**src/rtl/reset_sequencer_pkg.sv**
```systemverilog
`default_nettype none
// ============================================================================
// Module : reset_sequencer_pkg
// Brief  : State encoding and default timing constants for the reset sequencer
// Rev    : 1.0
// ============================================================================
package reset_sequencer_pkg;

  typedef enum logic [2:0] {
    WAIT_LOCK  = 3'd0,
    REL_PSRAM  = 3'd1,
    RETRY_HOLD = 3'd2,
    GAP_VIC    = 3'd3,
    GAP_HDMI   = 3'd4,
    RUN        = 3'd5,
    FAULT      = 3'd6
  } seq_state_e;

  localparam int DEF_LOCK_STABLE_CYCLES = 1024;
  localparam int DEF_STAGE_GAP          = 16;
  localparam int DEF_PSRAM_TIMEOUT      = 65536;
  localparam int DEF_MAX_RETRIES        = 3;
  localparam int DEF_SYNC_STAGES        = 2;

  function automatic int max3(input int a, input int b, input int c);
    int m;
    m = (a > b) ? a : b;
    m = (m > c) ? m : c;
    return m;
  endfunction

endpackage
`default_nettype wire

```
**src/rtl/reset_sequencer_sync_bit.sv**
```systemverilog
`default_nettype none
// ============================================================================
// Module : sync_bit
// Brief  : Multi-flop single-bit synchroniser with asynchronous clear
// Rev    : 1.0
// ============================================================================
module sync_bit #(
  parameter int STAGES = 2
) (
  input  logic clk,
  input  logic rst_n,
  input  logic d,
  output logic q
);

  logic [STAGES-1:0] r_chain;

  always_ff @(posedge clk or negedge rst_n) begin
    if (!rst_n) begin
      r_chain <= '0;
    end else begin
      r_chain <= (r_chain << 1) | STAGES'(d);
    end
  end

  assign q = r_chain[STAGES-1];

endmodule
`default_nettype wire

```
**src/rtl/reset_sequencer.sv**
```systemverilog
`default_nettype none
// ============================================================================
// Module : reset_sequencer
// Brief  : Ordered PSRAM -> VIC -> HDMI reset release gated on PLL lock
// Rev    : 1.0
// ============================================================================
module reset_sequencer
  import reset_sequencer_pkg::*;
#(
  parameter int LOCK_STABLE_CYCLES = DEF_LOCK_STABLE_CYCLES,
  parameter int STAGE_GAP          = DEF_STAGE_GAP,
  parameter int PSRAM_TIMEOUT      = DEF_PSRAM_TIMEOUT,
  parameter int MAX_RETRIES        = DEF_MAX_RETRIES,
  parameter int SYNC_STAGES        = DEF_SYNC_STAGES
) (
  input  logic       clk32,
  input  logic       resetn,
  input  logic       lock_5x,
  input  logic       lock_64,
  input  logic       psram_init_done,
  output logic       psram_resetn,
  output logic       vic_resetn,
  output logic       hdmi_resetn,
  output logic       ready,
  output logic       fault,
  output logic [1:0] retry_count
);

  localparam int CNT_MAX = max3(LOCK_STABLE_CYCLES, STAGE_GAP, PSRAM_TIMEOUT);
  localparam int CNT_W   = (CNT_MAX < 2) ? 1 : $clog2(CNT_MAX);

  localparam logic [CNT_W-1:0] LOAD_LOCK = CNT_W'(LOCK_STABLE_CYCLES - 1);
  localparam logic [CNT_W-1:0] LOAD_GAP  = CNT_W'(STAGE_GAP - 1);
  localparam logic [CNT_W-1:0] LOAD_TMO  = CNT_W'(PSRAM_TIMEOUT - 1);
  localparam logic [CNT_W-1:0] CNT_ONE   = CNT_W'(1);
  localparam logic [1:0]       RETRY_LIM = (MAX_RETRIES > 3) ? 2'd3 : 2'(MAX_RETRIES);

  logic             w_lock_5x_s;
  logic             w_lock_64_s;
  logic             w_init_s;
  logic             w_lock_s;
  seq_state_e       r_state;
  seq_state_e       w_state_nxt;
  logic [CNT_W-1:0] r_cnt;
  logic [CNT_W-1:0] w_cnt_nxt;
  logic [1:0]       r_retry;
  logic [1:0]       w_retry_nxt;
  logic [1:0]       w_retry_inc;
  logic             w_psram;
  logic             w_vic;
  logic             w_hdmi;
  logic             w_ready;
  logic             w_fault;

  sync_bit #(.STAGES(SYNC_STAGES)) u_sync_lock_5x (
    .clk(clk32), .rst_n(resetn), .d(lock_5x), .q(w_lock_5x_s)
  );
  sync_bit #(.STAGES(SYNC_STAGES)) u_sync_lock_64 (
    .clk(clk32), .rst_n(resetn), .d(lock_64), .q(w_lock_64_s)
  );
  sync_bit #(.STAGES(SYNC_STAGES)) u_sync_init (
    .clk(clk32), .rst_n(resetn), .d(psram_init_done), .q(w_init_s)
  );

  assign w_lock_s    = w_lock_5x_s & w_lock_64_s;
  assign w_retry_inc = (r_retry == 2'd3) ? r_retry : r_retry + 2'd1;

  always_ff @(posedge clk32 or negedge resetn) begin
    if (!resetn) begin
      r_state      <= WAIT_LOCK;
      r_cnt        <= '0;
      r_retry      <= 2'd0;
      psram_resetn <= 1'b0;
      vic_resetn   <= 1'b0;
      hdmi_resetn  <= 1'b0;
      ready        <= 1'b0;
      fault        <= 1'b0;
    end else begin
      r_state      <= w_state_nxt;
      r_cnt        <= w_cnt_nxt;
      r_retry      <= w_retry_nxt;
      psram_resetn <= w_psram;
      vic_resetn   <= w_vic;
      hdmi_resetn  <= w_hdmi;
      ready        <= w_ready;
      fault        <= w_fault;
    end
  end

  // The shared counter is reloaded on every state entry and counts down to zero.
  always_comb begin
    w_state_nxt = r_state;
    w_cnt_nxt   = r_cnt;
    w_retry_nxt = r_retry;
    if (r_state != WAIT_LOCK && r_state != FAULT && !w_lock_s) begin
      w_state_nxt = WAIT_LOCK;
      w_cnt_nxt   = LOAD_LOCK;
    end else begin
      case (r_state)
        WAIT_LOCK: begin
          if (!w_lock_s) begin
            w_cnt_nxt = LOAD_LOCK;
          end else if (r_cnt == '0) begin
            w_state_nxt = REL_PSRAM;
            w_cnt_nxt   = LOAD_TMO;
          end else begin
            w_cnt_nxt = r_cnt - CNT_ONE;
          end
        end
        REL_PSRAM: begin
          if (w_init_s) begin
            w_state_nxt = GAP_VIC;
            w_cnt_nxt   = LOAD_GAP;
          end else if (r_cnt == '0) begin
            w_retry_nxt = w_retry_inc;
            w_state_nxt = (w_retry_inc == RETRY_LIM) ? FAULT : RETRY_HOLD;
            w_cnt_nxt   = LOAD_GAP;
          end else begin
            w_cnt_nxt = r_cnt - CNT_ONE;
          end
        end
        RETRY_HOLD: begin
          if (r_cnt == '0) begin
            w_state_nxt = REL_PSRAM;
            w_cnt_nxt   = LOAD_TMO;
          end else begin
            w_cnt_nxt = r_cnt - CNT_ONE;
          end
        end
        GAP_VIC: begin
          if (r_cnt == '0) begin
            w_state_nxt = GAP_HDMI;
            w_cnt_nxt   = LOAD_GAP;
          end else begin
            w_cnt_nxt = r_cnt - CNT_ONE;
          end
        end
        GAP_HDMI: begin
          if (r_cnt == '0) begin
            w_state_nxt = RUN;
          end else begin
            w_cnt_nxt = r_cnt - CNT_ONE;
          end
        end
        RUN: begin
          if (!w_init_s) begin
            w_state_nxt = WAIT_LOCK;
            w_cnt_nxt   = LOAD_LOCK;
          end
        end
        FAULT: begin
        end
        default: begin
          w_state_nxt = WAIT_LOCK;
          w_cnt_nxt   = LOAD_LOCK;
        end
      endcase
    end
  end

  // Outputs decode the next state so they register on the transition edge itself.
  always_comb begin
    w_psram = 1'b0;
    w_vic   = 1'b0;
    w_hdmi  = 1'b0;
    w_ready = 1'b0;
    w_fault = 1'b0;
    case (w_state_nxt)
      REL_PSRAM, GAP_VIC: w_psram = 1'b1;
      GAP_HDMI: begin
        w_psram = 1'b1;
        w_vic   = 1'b1;
      end
      RUN: begin
        w_psram = 1'b1;
        w_vic   = 1'b1;
        w_hdmi  = 1'b1;
        w_ready = 1'b1;
      end
      FAULT:   w_fault = 1'b1;
      default: ;
    endcase
  end

  assign retry_count = r_retry;

endmodule
`default_nettype wire

```
**config.mk**
```make
export PLATFORM = ihp-sg13g2
export DESIGN_NAME = reset_sequencer
export DESIGN_NICKNAME = d
export VERILOG_FILES = /design/src/rtl/reset_sequencer_pkg.sv /design/src/rtl/reset_sequencer_sync_bit.sv /design/src/rtl/reset_sequencer.sv
export SDC_FILE = /design/constraint.sdc
export NUM_CORES = 1
export LEC_CHECK = 0
export BUFFER_PORTS_ARGS = -buffer_cell sg13g2_buf_2
export CAP_MARGIN = 20
export CORE_MARGIN = 20
export CORE_UTILIZATION = 61
export CTS_BUF_LIST = sg13g2_buf_8
export DETAILED_ROUTE_END_ITERATION = 6
export PLACE_DENSITY = 0.83
export SLEW_MARGIN = 25
export SYNTH_ARGS = -nofsm -noshare
export SYNTH_HDL_FRONTEND = slang
export SYNTH_HIERARCHICAL = 1
export SYNTH_SLANG_ARGS = --single-unit
```
**constraint.sdc**
```tcl
create_clock -name clk32 -period 1.9 [get_ports clk32]
set_clock_uncertainty 0.2 [all_clocks]
set_input_delay 0.38 -clock clk32 [delete_from_list [all_inputs] [get_ports clk32]]
set_output_delay 0.38 -clock clk32 [all_outputs]
set_load 0.05 [all_outputs]
```
==> impl_metrics.py, run 1 <==
metrics = {
    "status": {
        "status": "completed",
    },
    "routing": {
        "drt_iter0_drc": 144,
        "via_per_inst": 6.867,
        "wl_per_cell_um": 22.93,
        "post-route-drc-count": 0,
        "drt-pass1-iter-count": 4,
        "routed_wl_mm": 5.160,
        "ant_nets": 0,
        "metal2Wirelength_mm": 2.698,
        "dr_wl_metal3_mm": 2.207,
        "dr_wl_metal4_um": 254,
        "num_vias": 1545,
    },
    "timing": {
        "period_share": 0.8790,
        "hold_viol_final": 0,
        "slew-limit-headroom": 0.8626,
        "worst_pin_slew_ps": 344.6,
        "setup_ws_ps": 230.0,
        "period_needed_ps": 1670,
        "drv_slew": 0,
        "fmax_mhz": 598.8,
        "setup_tns_ps": 0,
        "drv_fanout": 0,
        "rsz0062_at_grt": "false",
        "setup_violations": 0,
    },
    "clocking": {
        "clk_path_buf_depth": 2,
        "clk_latency_ps": 160,
        "cts_tree": "built",
        "cts_made_buffers": 9,
        "htree_levels": 3,
        "cts_num_sinks": 31,
        "clkTransAtPathRegs_ps": 20,
        "root_buffer": "buf_8",
    },
    "floorplan": {
        "core_area_um2": 4834,
        "die_y_um": 111.4,
        "floorplan.initialDensity": 0.6434,
        "die_x_um": 111.4,
        "io_pins": 12,
        "rows": 18,
        "taps": 0,
        "dieArea_um2": 12410,
    },
    "finish": {
        "drive_gt1_frac": 0.1111,
        "antenna_cells": 0,
        "finalInstanceArea_um2": 3451,
        "n_fill_cell": 212,
        "area_delta_synth_final_pct": 10.97,
        "fin_nets": 231,
        "multiInputGateArea_um2": 1415,
        "regArea_um2": 1519,
    },
    "grt": {
        "grt.metal3_usage": 0.09133,
        "grt.busiest_layer": "Metal2",
        "grt_pass1_vias": 1488,
        "grt_use_metal2": 0.1698,
        "grt_usage": 0.06278,
        "grt_max_degree": 9,
        "grt_pass1_wl_mm": 8.553,
        "use_metal4": 0.0007862,
        "grt.overflow.total": 0,
        "antenna_found_initial": 0,
    },
    "synth": {
        "synth_cells": 196,
        "avgSynthCellArea_um2": 15.87,
        "netlist-cell-type-count": 28,
        "ys_seq_area_frac": 0.4884,
        "synth_seq_cells": 31,
        "yosys_warnings": 6,
        "synth_ff_type": "dfrbpq_1",
        "synth_area_um2": 3110,
        "synth_nets": 201,
    },
    "placement": {
        "io_buffers": 11,
        "dp_slack_ps": 265.9,
        "place_hpwl_mm": 3.949,
        "dpl_cell_area_um2": 3201,
        "place.gp.congestion": 0.4932,
    },
    "setup_path": {
        "r2r_start": "r_cnt[0]",
        "crit_type": "register to register",
        "crit_path_start": "r_cnt[0]",
        "start_kind": "register",
        "cp.arrival_ps": 1510,
        "critPathMaxFanout": 8,
        "cp-end-kind": "register",
        "required_ps": 1740,
    },
    "pwr": {
        "clkPwrFrac": 0.363,
        "power_frac_comb": 0.024,
        "intPower_mw": 1.219,
        "p_leak_nw": 110.0,
        "seqPwrFrac": 0.612,
        "sw_frac_of_total": 0.1357,
        "netSwitchingPower_mw": 0.1915,
        "vdd_drop_max_v": 0.005511,
        "powerDensity_nw_per_um2": 408.8,
    },
    "flow_run": {
        "max_cap_violations": 0,
    },
    "hold_path": {
        "min_path_type": "register to register",
        "hold_path.startpoint": "u_sync_lock_64/r_chain[0]",
    },
}
==> area by class of cell <==
cell class	count	area share
Clock buffer	9	0.06151
Clock inverter	1	0.001577
Inverter	9	0.01420
Multi-Input combinational cell	146	0.4101
Sequential cell	31	0.4401
Timing Repair Buffer	29	0.07256
==> state kept, by name, indices dropped and copies added, names as in the netlist <==
register / count
fault: 1
psram_resetn: 1
r_state: 3
retry_count: 2
r_cnt: 16
vic_resetn: 1
u_sync_init/r_chain: 2
ready: 1
u_sync_lock_5x/r_chain: 2
u_sync_lock_64/r_chain: 2
==> stage by stage <==
stage / hold slack, ps / util / total power [mW] / cells
finish: 4.155 / 0.7140 / 1.411 / 225
global route: 12.42 / 0.7140 / 1.448 / 225
CTS: 8.033 / 0.7140 / 1.422 / 225
detailed placement: -15.78 / 0.6622 / 0.9015 / 213
global placement: -15.94 / 0.6622 / 0.8990 / 213
floorplan: -16.42 / - / 0.8841 / 196
==> layer usage <==
layer / vias up / share of wire
Metal1: 779 / -
Metal2: 709 / 0.52
Metal3: 57 / 0.43
Metal4: 0 / 0.049
Metal5: - / 0
==> cells in the mapped netlist (5+ instances only) <==
library cell	number	share of area
a21oi_1	12	0.035
a221oi_1	5	0.023
buf_1	5	0.012
dfrbpq_1	31	0.49
inv_1	9	0.016
nand2_1	16	0.037
nand2b_1	8	0.023
nand3_1	19	0.055
nor2_1	19	0.044
nor3_1	7	0.020
o21ai_1	17	0.050
or2_1	5	0.015
==> cells by family (layout without fill, tap and decap cells) <==
group                     after synthesis  after routing  share of synthesized area
AOI/OAI and AO/OA                      43             43                     0.1435
xor gates and xnor gates                2              2                   0.009335
and+or+nand+nor                       101            101                     0.3022
DFF                                    31             31                     0.4884
buffers and inverters                  19             48                    0.05660
==> power by group through the flow <==
| stage | sequential [mW] | clock (mW) | combinational, mW |
|---|---|---|---|
| global placement | 0.869 | 0 | 0.0300 |
| floorplan | 0.869 | 0 | 0.0152 |
| CTS | 0.864 | 0.525 | 0.0343 |
| detailed placement | 0.870 | 0 | 0.0317 |
| finish | 0.864 | 0.512 | 0.0345 |
| global route | 0.865 | 0.546 | 0.0382 |
==> placed cells by master (no fill, tap or decap), drive strengths merged <==
| master | n |
|---|---|
| nand3 | 19 |
| dlygate4sd3 | 2 |
| or3 | 1 |
| nand2 | 16 |
| o21ai | 17 |
| nor2 | 19 |
| nor2b | 3 |
| buf | 36 |
| nand4 | 4 |
| a21oi | 14 |
| and2 | 4 |
| a221oi | 5 |
| nand2b | 8 |
| nor4 | 4 |
| or4 | 1 |
| and4 | 3 |
| dfrbpq | 31 |
| a22oi | 4 |
| xnor2 | 2 |
| or2 | 5 |
| nand3b | 3 |
| inv | 10 |
| and3 | 4 |
| nor3 | 7 |
| a21o | 3 |
==> path summary, 6_finish.rpt <==
| path | to | slack, ps | depth (start not counted) |
|---|---|---|---|
| min reg2reg | u_sync_lock_64/r_chain[1] | 4 | 0 |
| max | fault | 230 | 7 |
| max reg2reg | fault | 230 | 7 |
| max in group asynchronous | u_sync_lock_64/r_chain[1] | 820 | 3 |
| min | u_sync_lock_64/r_chain[1] | 4 | 0 |
| min in group asynchronous | r_cnt[3] | 270 | 1 |
==> worst max-delay path, stage by stage, from the launching register on <==
cell      delay [ps]
dfrbpq_1         230
nor4_2           170
and4_1           260
buf_1            210
buf_1            130
a21oi_1          110
nand2b_1         140
nor2_1            80
==> what timing repair did <==
action                                 CTS  global route
endpoints found under the hold margin    2             0
setup buffers                            0             0
hold buffers                             2             0
resized for setup                        0             0
No activity file was read; power rests on OpenSTA's default activity.
==> run 2, diff against run 1 <==
Settings changed: CTS_CLUSTER_DIAMETER set to 150, PLACE_DENSITY 0.83 to 0.93, SLEW_MARGIN 25 to 10.
==> run 2 against run 1 <==
Setup slack worse by 22 ps. Final cell count stayed put. Flip-flop and latch count stayed put. Clock-buffer cell count stayed put. Critical path depth is 1 lower. First-iteration DRC count is 27% higher.
==> impl_metrics.py, run 2 (same netlist as run 1, synthesis figures left out) <==
metrics = {
    "clocking": {
        "clk_path_buf_depth": 2,
        "post_cts_resized": 0,
        "htree_levels": 3,
        "clk_latency_ps": 170,
        "cts_made_buffers": 9,
        "cts_num_sinks": 31,
        "clkTransAtPathRegs_ps": 30,
        "root_buffer": "buf_8",
        "cts_tree": "built",
        "cts_hold_buf": 3,
        "postCtsSetupRepairBufs": 0,
    },
    "status": {
        "status": "completed",
    },
    "placement": {
        "io_buffers": 11,
        "place.gp.congestion": 0.5028,
        "place_hpwl_mm": 4.031,
        "dp_slack_ps": 251.2,
    },
    "pwr": {
        "seqPwrFrac": 0.604,
        "clkPwrFrac": 0.370,
        "power_frac_comb": 0.026,
        "netSwitchingPower_mw": 0.2093,
        "powerDensity_nw_per_um2": 413.3,
        "p_leak_nw": 110.3,
        "vdd_drop_max_v": 0.003127,
        "sw_frac_of_total": 0.1464,
        "intPower_mw": 1.221,
    },
    "setup_path": {
        "cp-end-kind": "register",
        "required_ps": 1730,
        "crit_type": "register to register",
        "max_stage_delay_ps": 330,
        "crit_path_start": "r_cnt[0]",
        "reg2reg_to": "r_cnt[14]",
        "r2r_start": "r_cnt[0]",
        "path_cells": "nor4_2 > buf_1 > nand4_1 > nor3_1 > nand3b_1 > nand3_1",
        "critPathMaxFanout": 8,
        "rrSetupSlack_ps": 210,
        "start_kind": "register",
        "cp.arrival_ps": 1520,
        "cp_slowest_cell": "nand4_1",
        "r2r_cells": 6,
    },
    "timing": {
        "rsz0062_at_grt": "false",
        "setup_tns_ps": 0,
        "period_share": 0.8903,
        "period_needed_ps": 1692,
        "worst_pin_slew_ps": 332.4,
        "fmax_mhz": 591.1,
        "drv_slew": 0,
        "fin_hold_ws_ps": 98.08,
        "hold_viol_final": 0,
        "slew-limit-headroom": 0.8674,
        "setup_ws_ps": 208.4,
        "drv_fanout": 0,
        "setup_violations": 0,
    },
    "finish": {
        "largest_reg_flops": 16,
        "n_fill_cell": 211,
        "multiInputGateArea_um2": 1415,
        "reg_top3": "r_cnt (16), r_state (3)",
        "fin_nets": 231,
        "regArea_um2": 1519,
        "layout_commonest_cell": "dfrbpq_1",
        "most-common-layout-cells": "31 x dfrbpq_1, 19 x nor2_1, 19 x nand3_1",
        "largest_register": "r_cnt",
        "drive_gt1_frac": 0.1111,
        "fin_util": 0.7158,
        "area_delta_synth_final_pct": 11.26,
        "antenna_cells": 0,
    },
    "hold_path": {
        "hold_path_end": "u_sync_init/r_chain[0]",
        "whs_path_depth": 1,
        "min_path_type": "primary input to register",
        "hold_path.startpoint": "psram_init_done",
    },
    "floorplan": {
        "rows": 18,
        "die_y_um": 111.4,
        "taps": 0,
        "io_pins": 12,
        "floorplan.initialDensity": 0.6434,
        "core_area_um2": 4834,
        "dieArea_um2": 12410,
        "die_x_um": 111.4,
    },
    "routing": {
        "num_vias": 1618,
        "dr_wl_metal3_mm": 2.274,
        "via_per_inst": 7.191,
        "routed_wl_mm": 5.611,
        "drt_iter0_drc": 183,
        "dr_wl_metal4_um": 536,
        "metal2Wirelength_mm": 2.800,
        "post-route-drc-count": 0,
        "wl_per_cell_um": 24.94,
        "ant_nets": 0,
        "drt-pass1-iter-count": 4,
    },
    "grt": {
        "antenna_found_initial": 0,
        "grt_usage": 0.06748,
        "grt_pass1_vias": 1439,
        "grt_pass1_wl_mm": 9.050,
        "grt.overflow.total": 0,
        "grt_max_degree": 9,
    },
    "flow_run": {
        "max_cap_violations": 0,
    },
}
## run 2: cell count changes in the layout (fill, tap and decap cells not counted), sizes merged
| cell | previous run | this run |
|---|---|---|
| dlygate4sd3 | 2 | 3 |
| buf | 36 | 35 |
## run 2: worst max-delay path by stage
stage	to	slack, ps
finish	r_cnt[14]	210
global placement	r_cnt[11]	320
CTS	r_cnt[12]	230
detailed placement	psram_resetn	250
floorplan	r_cnt[11]	410
global route	r_cnt[12]	80
## run 2: worst max-delay path, delay by kind of cell, from the launching register on
kind	cells	cell delay, ps
buf+inv	1	190
simple gates	5	950
flops	1	230
## run 2: area by class of cell
class / instances / area share
clock buffer: 9 / 0.06135
clock inverter: 1 / 0.001573
inverter: 9 / 0.01416
multi-input combinational: 146 / 0.4090
sequential: 31 / 0.4389
timing repair buffer: 29 / 0.07499
## run 2: power by group through the flow
stage / clock network [mW] / registers (mW) / logic [mW]
floorplan: 0 / 0.869 / 0.0152
global placement: 0 / 0.869 / 0.0303
detailed placement: 0 / 0.869 / 0.0323
CTS: 0.531 / 0.863 / 0.0362
global route: 0.564 / 0.864 / 0.0404
finish: 0.529 / 0.864 / 0.0370
## run 2: metal layers
layer	GRT usage	share of wire
Metal2	0.1906	0.50
Metal3	0.09279	0.41
Metal4	0	0.096
Metal5	0	0
## run 2: metrics by stage
step,std cells,power (mW),cell area (µm²)
floorplan,196,0.8841,3110
detailed placement,212,0.9018,3193
finish,225,1.430,3460
global placement,212,0.8992,3193
CTS,225,1.430,3460
global route,225,1.468,3460
==> run 3, diff against run 2 <==
Settings changed: ABC_AREA set to 1.
==> run 3 against run 2 <==
Die area is 2.7% lower. Global-route usage is 0.37 points higher. Design area is 5.8% higher. Final cell count is 16% higher. Clock power is 3.8% higher. Synthesized cell count is 2.0% higher. Combinational power is 24% lower. Power is 0.60% higher. Synthesized area is 4.3% lower. Sequential power hardly changed. Non-clock buffer count is 20 higher. Largest power group unchanged.
==> impl_metrics.py, run 3 <==
metrics = {
    "flow_run": {
        "max_cap_violations": 0,
    },
    "finish": {
        "area_delta_synth_final_pct": 22.91,
        "fin_util": 0.8183,
        "drive_gt1_frac": 0.2176,
        "antenna_cells": 0,
        "fin_nets": 262,
        "layout_commonest_cell": "inv_1",
        "largest_reg_flops": 16,
        "layoutNonFillerInstCount": 262,
        "finalInstanceArea_um2": 3660,
        "reg_top3": "r_cnt (16), r_state (3)",
        "largest_register": "r_cnt",
        "most-common-layout-cells": "34 x inv_1, 30 x nand2_1, 30 x buf_1",
    },
    "synth": {
        "yosys_warnings": 6,
        "yosysTopAreaCell": "dfrbpq_1",
        "synth_seq_cells": 31,
        "synth_area_um2": 2977,
        "synth_ff_type": "dfrbpq_1",
        "synthMuxAreaShare": 0,
        "synth_cells": 200,
        "synthXorXnorAreaFrac": 0.03413,
        "synth_nets": 205,
        "yosys-top-cells-count": "39 x nand2_1, 31 x dfrbpq_1, 30 x inv_1, 17 x a21oi_1, 16 x nor2_1",
        "avgSynthCellArea_um2": 14.89,
        "ys_seq_area_frac": 0.5101,
        "yosysMostFrequentCell": "nand2_1",
        "yosys.area_share.simple": 0.2742,
        "netlist-cell-type-count": 24,
        "synth.area.top_cells": "dfrbpq_1 51%, nand2_1 9.5%, inv_1 5.5%, a21oi_1 5.2%, o21ai_1 4.6%",
        "synth_top_area_share": 0.5101,
        "synth_compound_area_frac": 0.1011,
        "synth_comb_area_leader": "simple AND/OR/NAND/NOR gates",
    },
    "hold_path": {
        "min_path_type": "register to register",
        "hold_path.startpoint": "u_sync_lock_5x/r_chain[0]",
    },
    "setup_path": {
        "cp-end-kind": "register",
        "path_cells": "nor2_2 > nand4_1 > buf_2 > nor3_2 > nand4_1 > nor3_2 > nand4_1 > buf_2 > buf_2 > nand3_1 > nand3_1 > inv_1 > nor2_1",
        "critPathTopFamily": "simple AND/OR/NAND/NOR gates",
        "crit_type": "register to register",
        "cp_slowest_cell": "dfrbpq_2",
        "required_ps": 1740,
        "rrSetupSlack_ps": 3,
        "critPathMaxFanout": 4,
        "max_stage_delay_ps": 180,
        "cp.arrival_ps": 1730,
        "r2r_start": "r_cnt[0]",
        "start_kind": "register",
        "crit_path_start": "r_cnt[0]",
        "critPathBufInv": 4,
    },
    "grt": {
        "antenna_found_initial": 0,
        "grt_usage": 0.07118,
        "grt_pass1_vias": 1519,
        "grt_max_degree": 9,
        "grt.overflow.total": 0,
        "grt_pass1_wl_mm": 9.468,
    },
    "floorplan": {
        "die_y_um": 109.9,
        "dieArea_um2": 12070,
        "core_area_um2": 4473,
        "io_pins": 12,
        "floorplan.initialDensity": 0.6657,
        "die_x_um": 109.9,
        "rows": 17,
        "taps": 0,
    },
    "pwr": {
        "p_leak_nw": 78.30,
        "powerDensity_nw_per_um2": 393.1,
        "power_mw": 1.439,
        "vdd_drop_max_v": 0.003127,
    },
    "timing": {
        "period_needed_ps": 1897,
        "slew-limit-headroom": 0.8490,
        "worst_pin_slew_ps": 378.7,
        "drv_slew": 0,
        "hold_viol_final": 0,
        "setup_violations": 0,
        "setup_ws_ps": 3.150,
        "setup_tns_ps": 0,
        "rsz0062_at_grt": "true",
        "fin_hold_ws_ps": 1.446,
        "drv_fanout": 0,
        "fmax_mhz": 527.2,
        "period_share": 0.9983,
    },
    "routing": {
        "num_vias": 1544,
        "drt-pass1-iter-count": 4,
        "via_per_inst": 5.893,
        "drt_iter0_drc": 124,
        "wl_per_cell_um": 21.91,
        "routed_wl_mm": 5.740,
        "post-route-drc-count": 0,
        "ant_nets": 0,
    },
    "clocking": {
        "cts_made_buffers": 9,
        "clk_path_buf_depth": 2,
        "clkTransAtPathRegs_ps": 30,
        "htree_levels": 3,
        "cts_tree": "built",
        "root_buffer": "buf_8",
        "clk_latency_ps": 170,
        "cts_num_sinks": 31,
    },
    "placement": {
        "dp_slack_ps": -14.89,
        "post-place-cells": 221,
        "dpl_cell_area_um2": 3101,
        "place_hpwl_mm": 3.759,
        "io_buffers": 11,
        "place.gp.congestion": 0.4864,
    },
    "status": {
        "status": "completed",
    },
}
-- run 3: changes by cell type after synthesis, sizes merged, moves of 5 or more --
cell | before | now
nand2 | 16 | 42
nor3 | 7 | 12
nand3 | 19 | 12
a221oi | 5 | 0
inv | 9 | 30
buf | 10 | 3
-- run 3: final cells by class --
type	instances	area [µm²]
clock buffers	9	212.3
clock inverters	7	38.10
fillers	175	812.9
inverters	30	168.7
multi-input cells	136	1299
flip-flops and latches	31	1522
repair buffers	49	419.1
-- run 3: timing repair --
| action | in CTS | in global routing |
|---|---|---|
| setup buffers | 24 | 9 |
| resized for setup | 11 | 14 |
| hold buffers | 2 | 0 |
| hold endpoints to repair | 2 | 0 |
| pin swaps | 9 | 13 |
| gates cloned | 0 | 0 |
| endpoints found under the setup margin | 11 | 25 |
-- run 3: worst paths after layout --
| check | end | cells past startpoint |
|---|---|---|
| setup / recovery | r_state[1] | 13 |
| hold / removal | u_sync_lock_5x/r_chain[1] | 0 |
| setup reg to reg | r_state[1] | 13 |
| hold reg to reg | u_sync_lock_5x/r_chain[1] | 0 |
| max in group asynchronous | r_cnt[6] | 2 |
| min in group asynchronous | r_cnt[0] | 1 |
-- run 3: worst reg2reg max path, stage delays in order (launching register included) --
cell,delay (ps)
dfrbpq_2,180
nor2_2,70
nand4_1,100
buf_2,120
nor3_2,110
nand4_1,170
nor3_2,140
nand4_1,160
buf_2,130
buf_2,90
nand3_1,40
nand3_1,160
inv_1,80
nor2_1,40
-- run 3: kinds of logic after synthesis --
logic type             count (synthesis)
AO/OA/AOI/OAI                         33
XOR/XNOR                               7
flip-flops                            31
AND/OR/NAND/NOR                       96
buffers and inverters                 33
-- run 3: layer usage --
metal	GRT usage	up-vias	share of wire	wire length, µm
Metal5	0	-	0	0
Metal4	0.004344	0	0.059	340
Metal3	0.09424	68	0.37	2101
Metal2	0.2010	686	0.57	3297
Metal1	-	790	-	-
-- run 3: power by group --
part           internal (mW)  total, mW  switching, mW
logic                0.00934     0.0281         0.0187
clock network          0.358      0.549          0.191
registers              0.859      0.861        0.00185
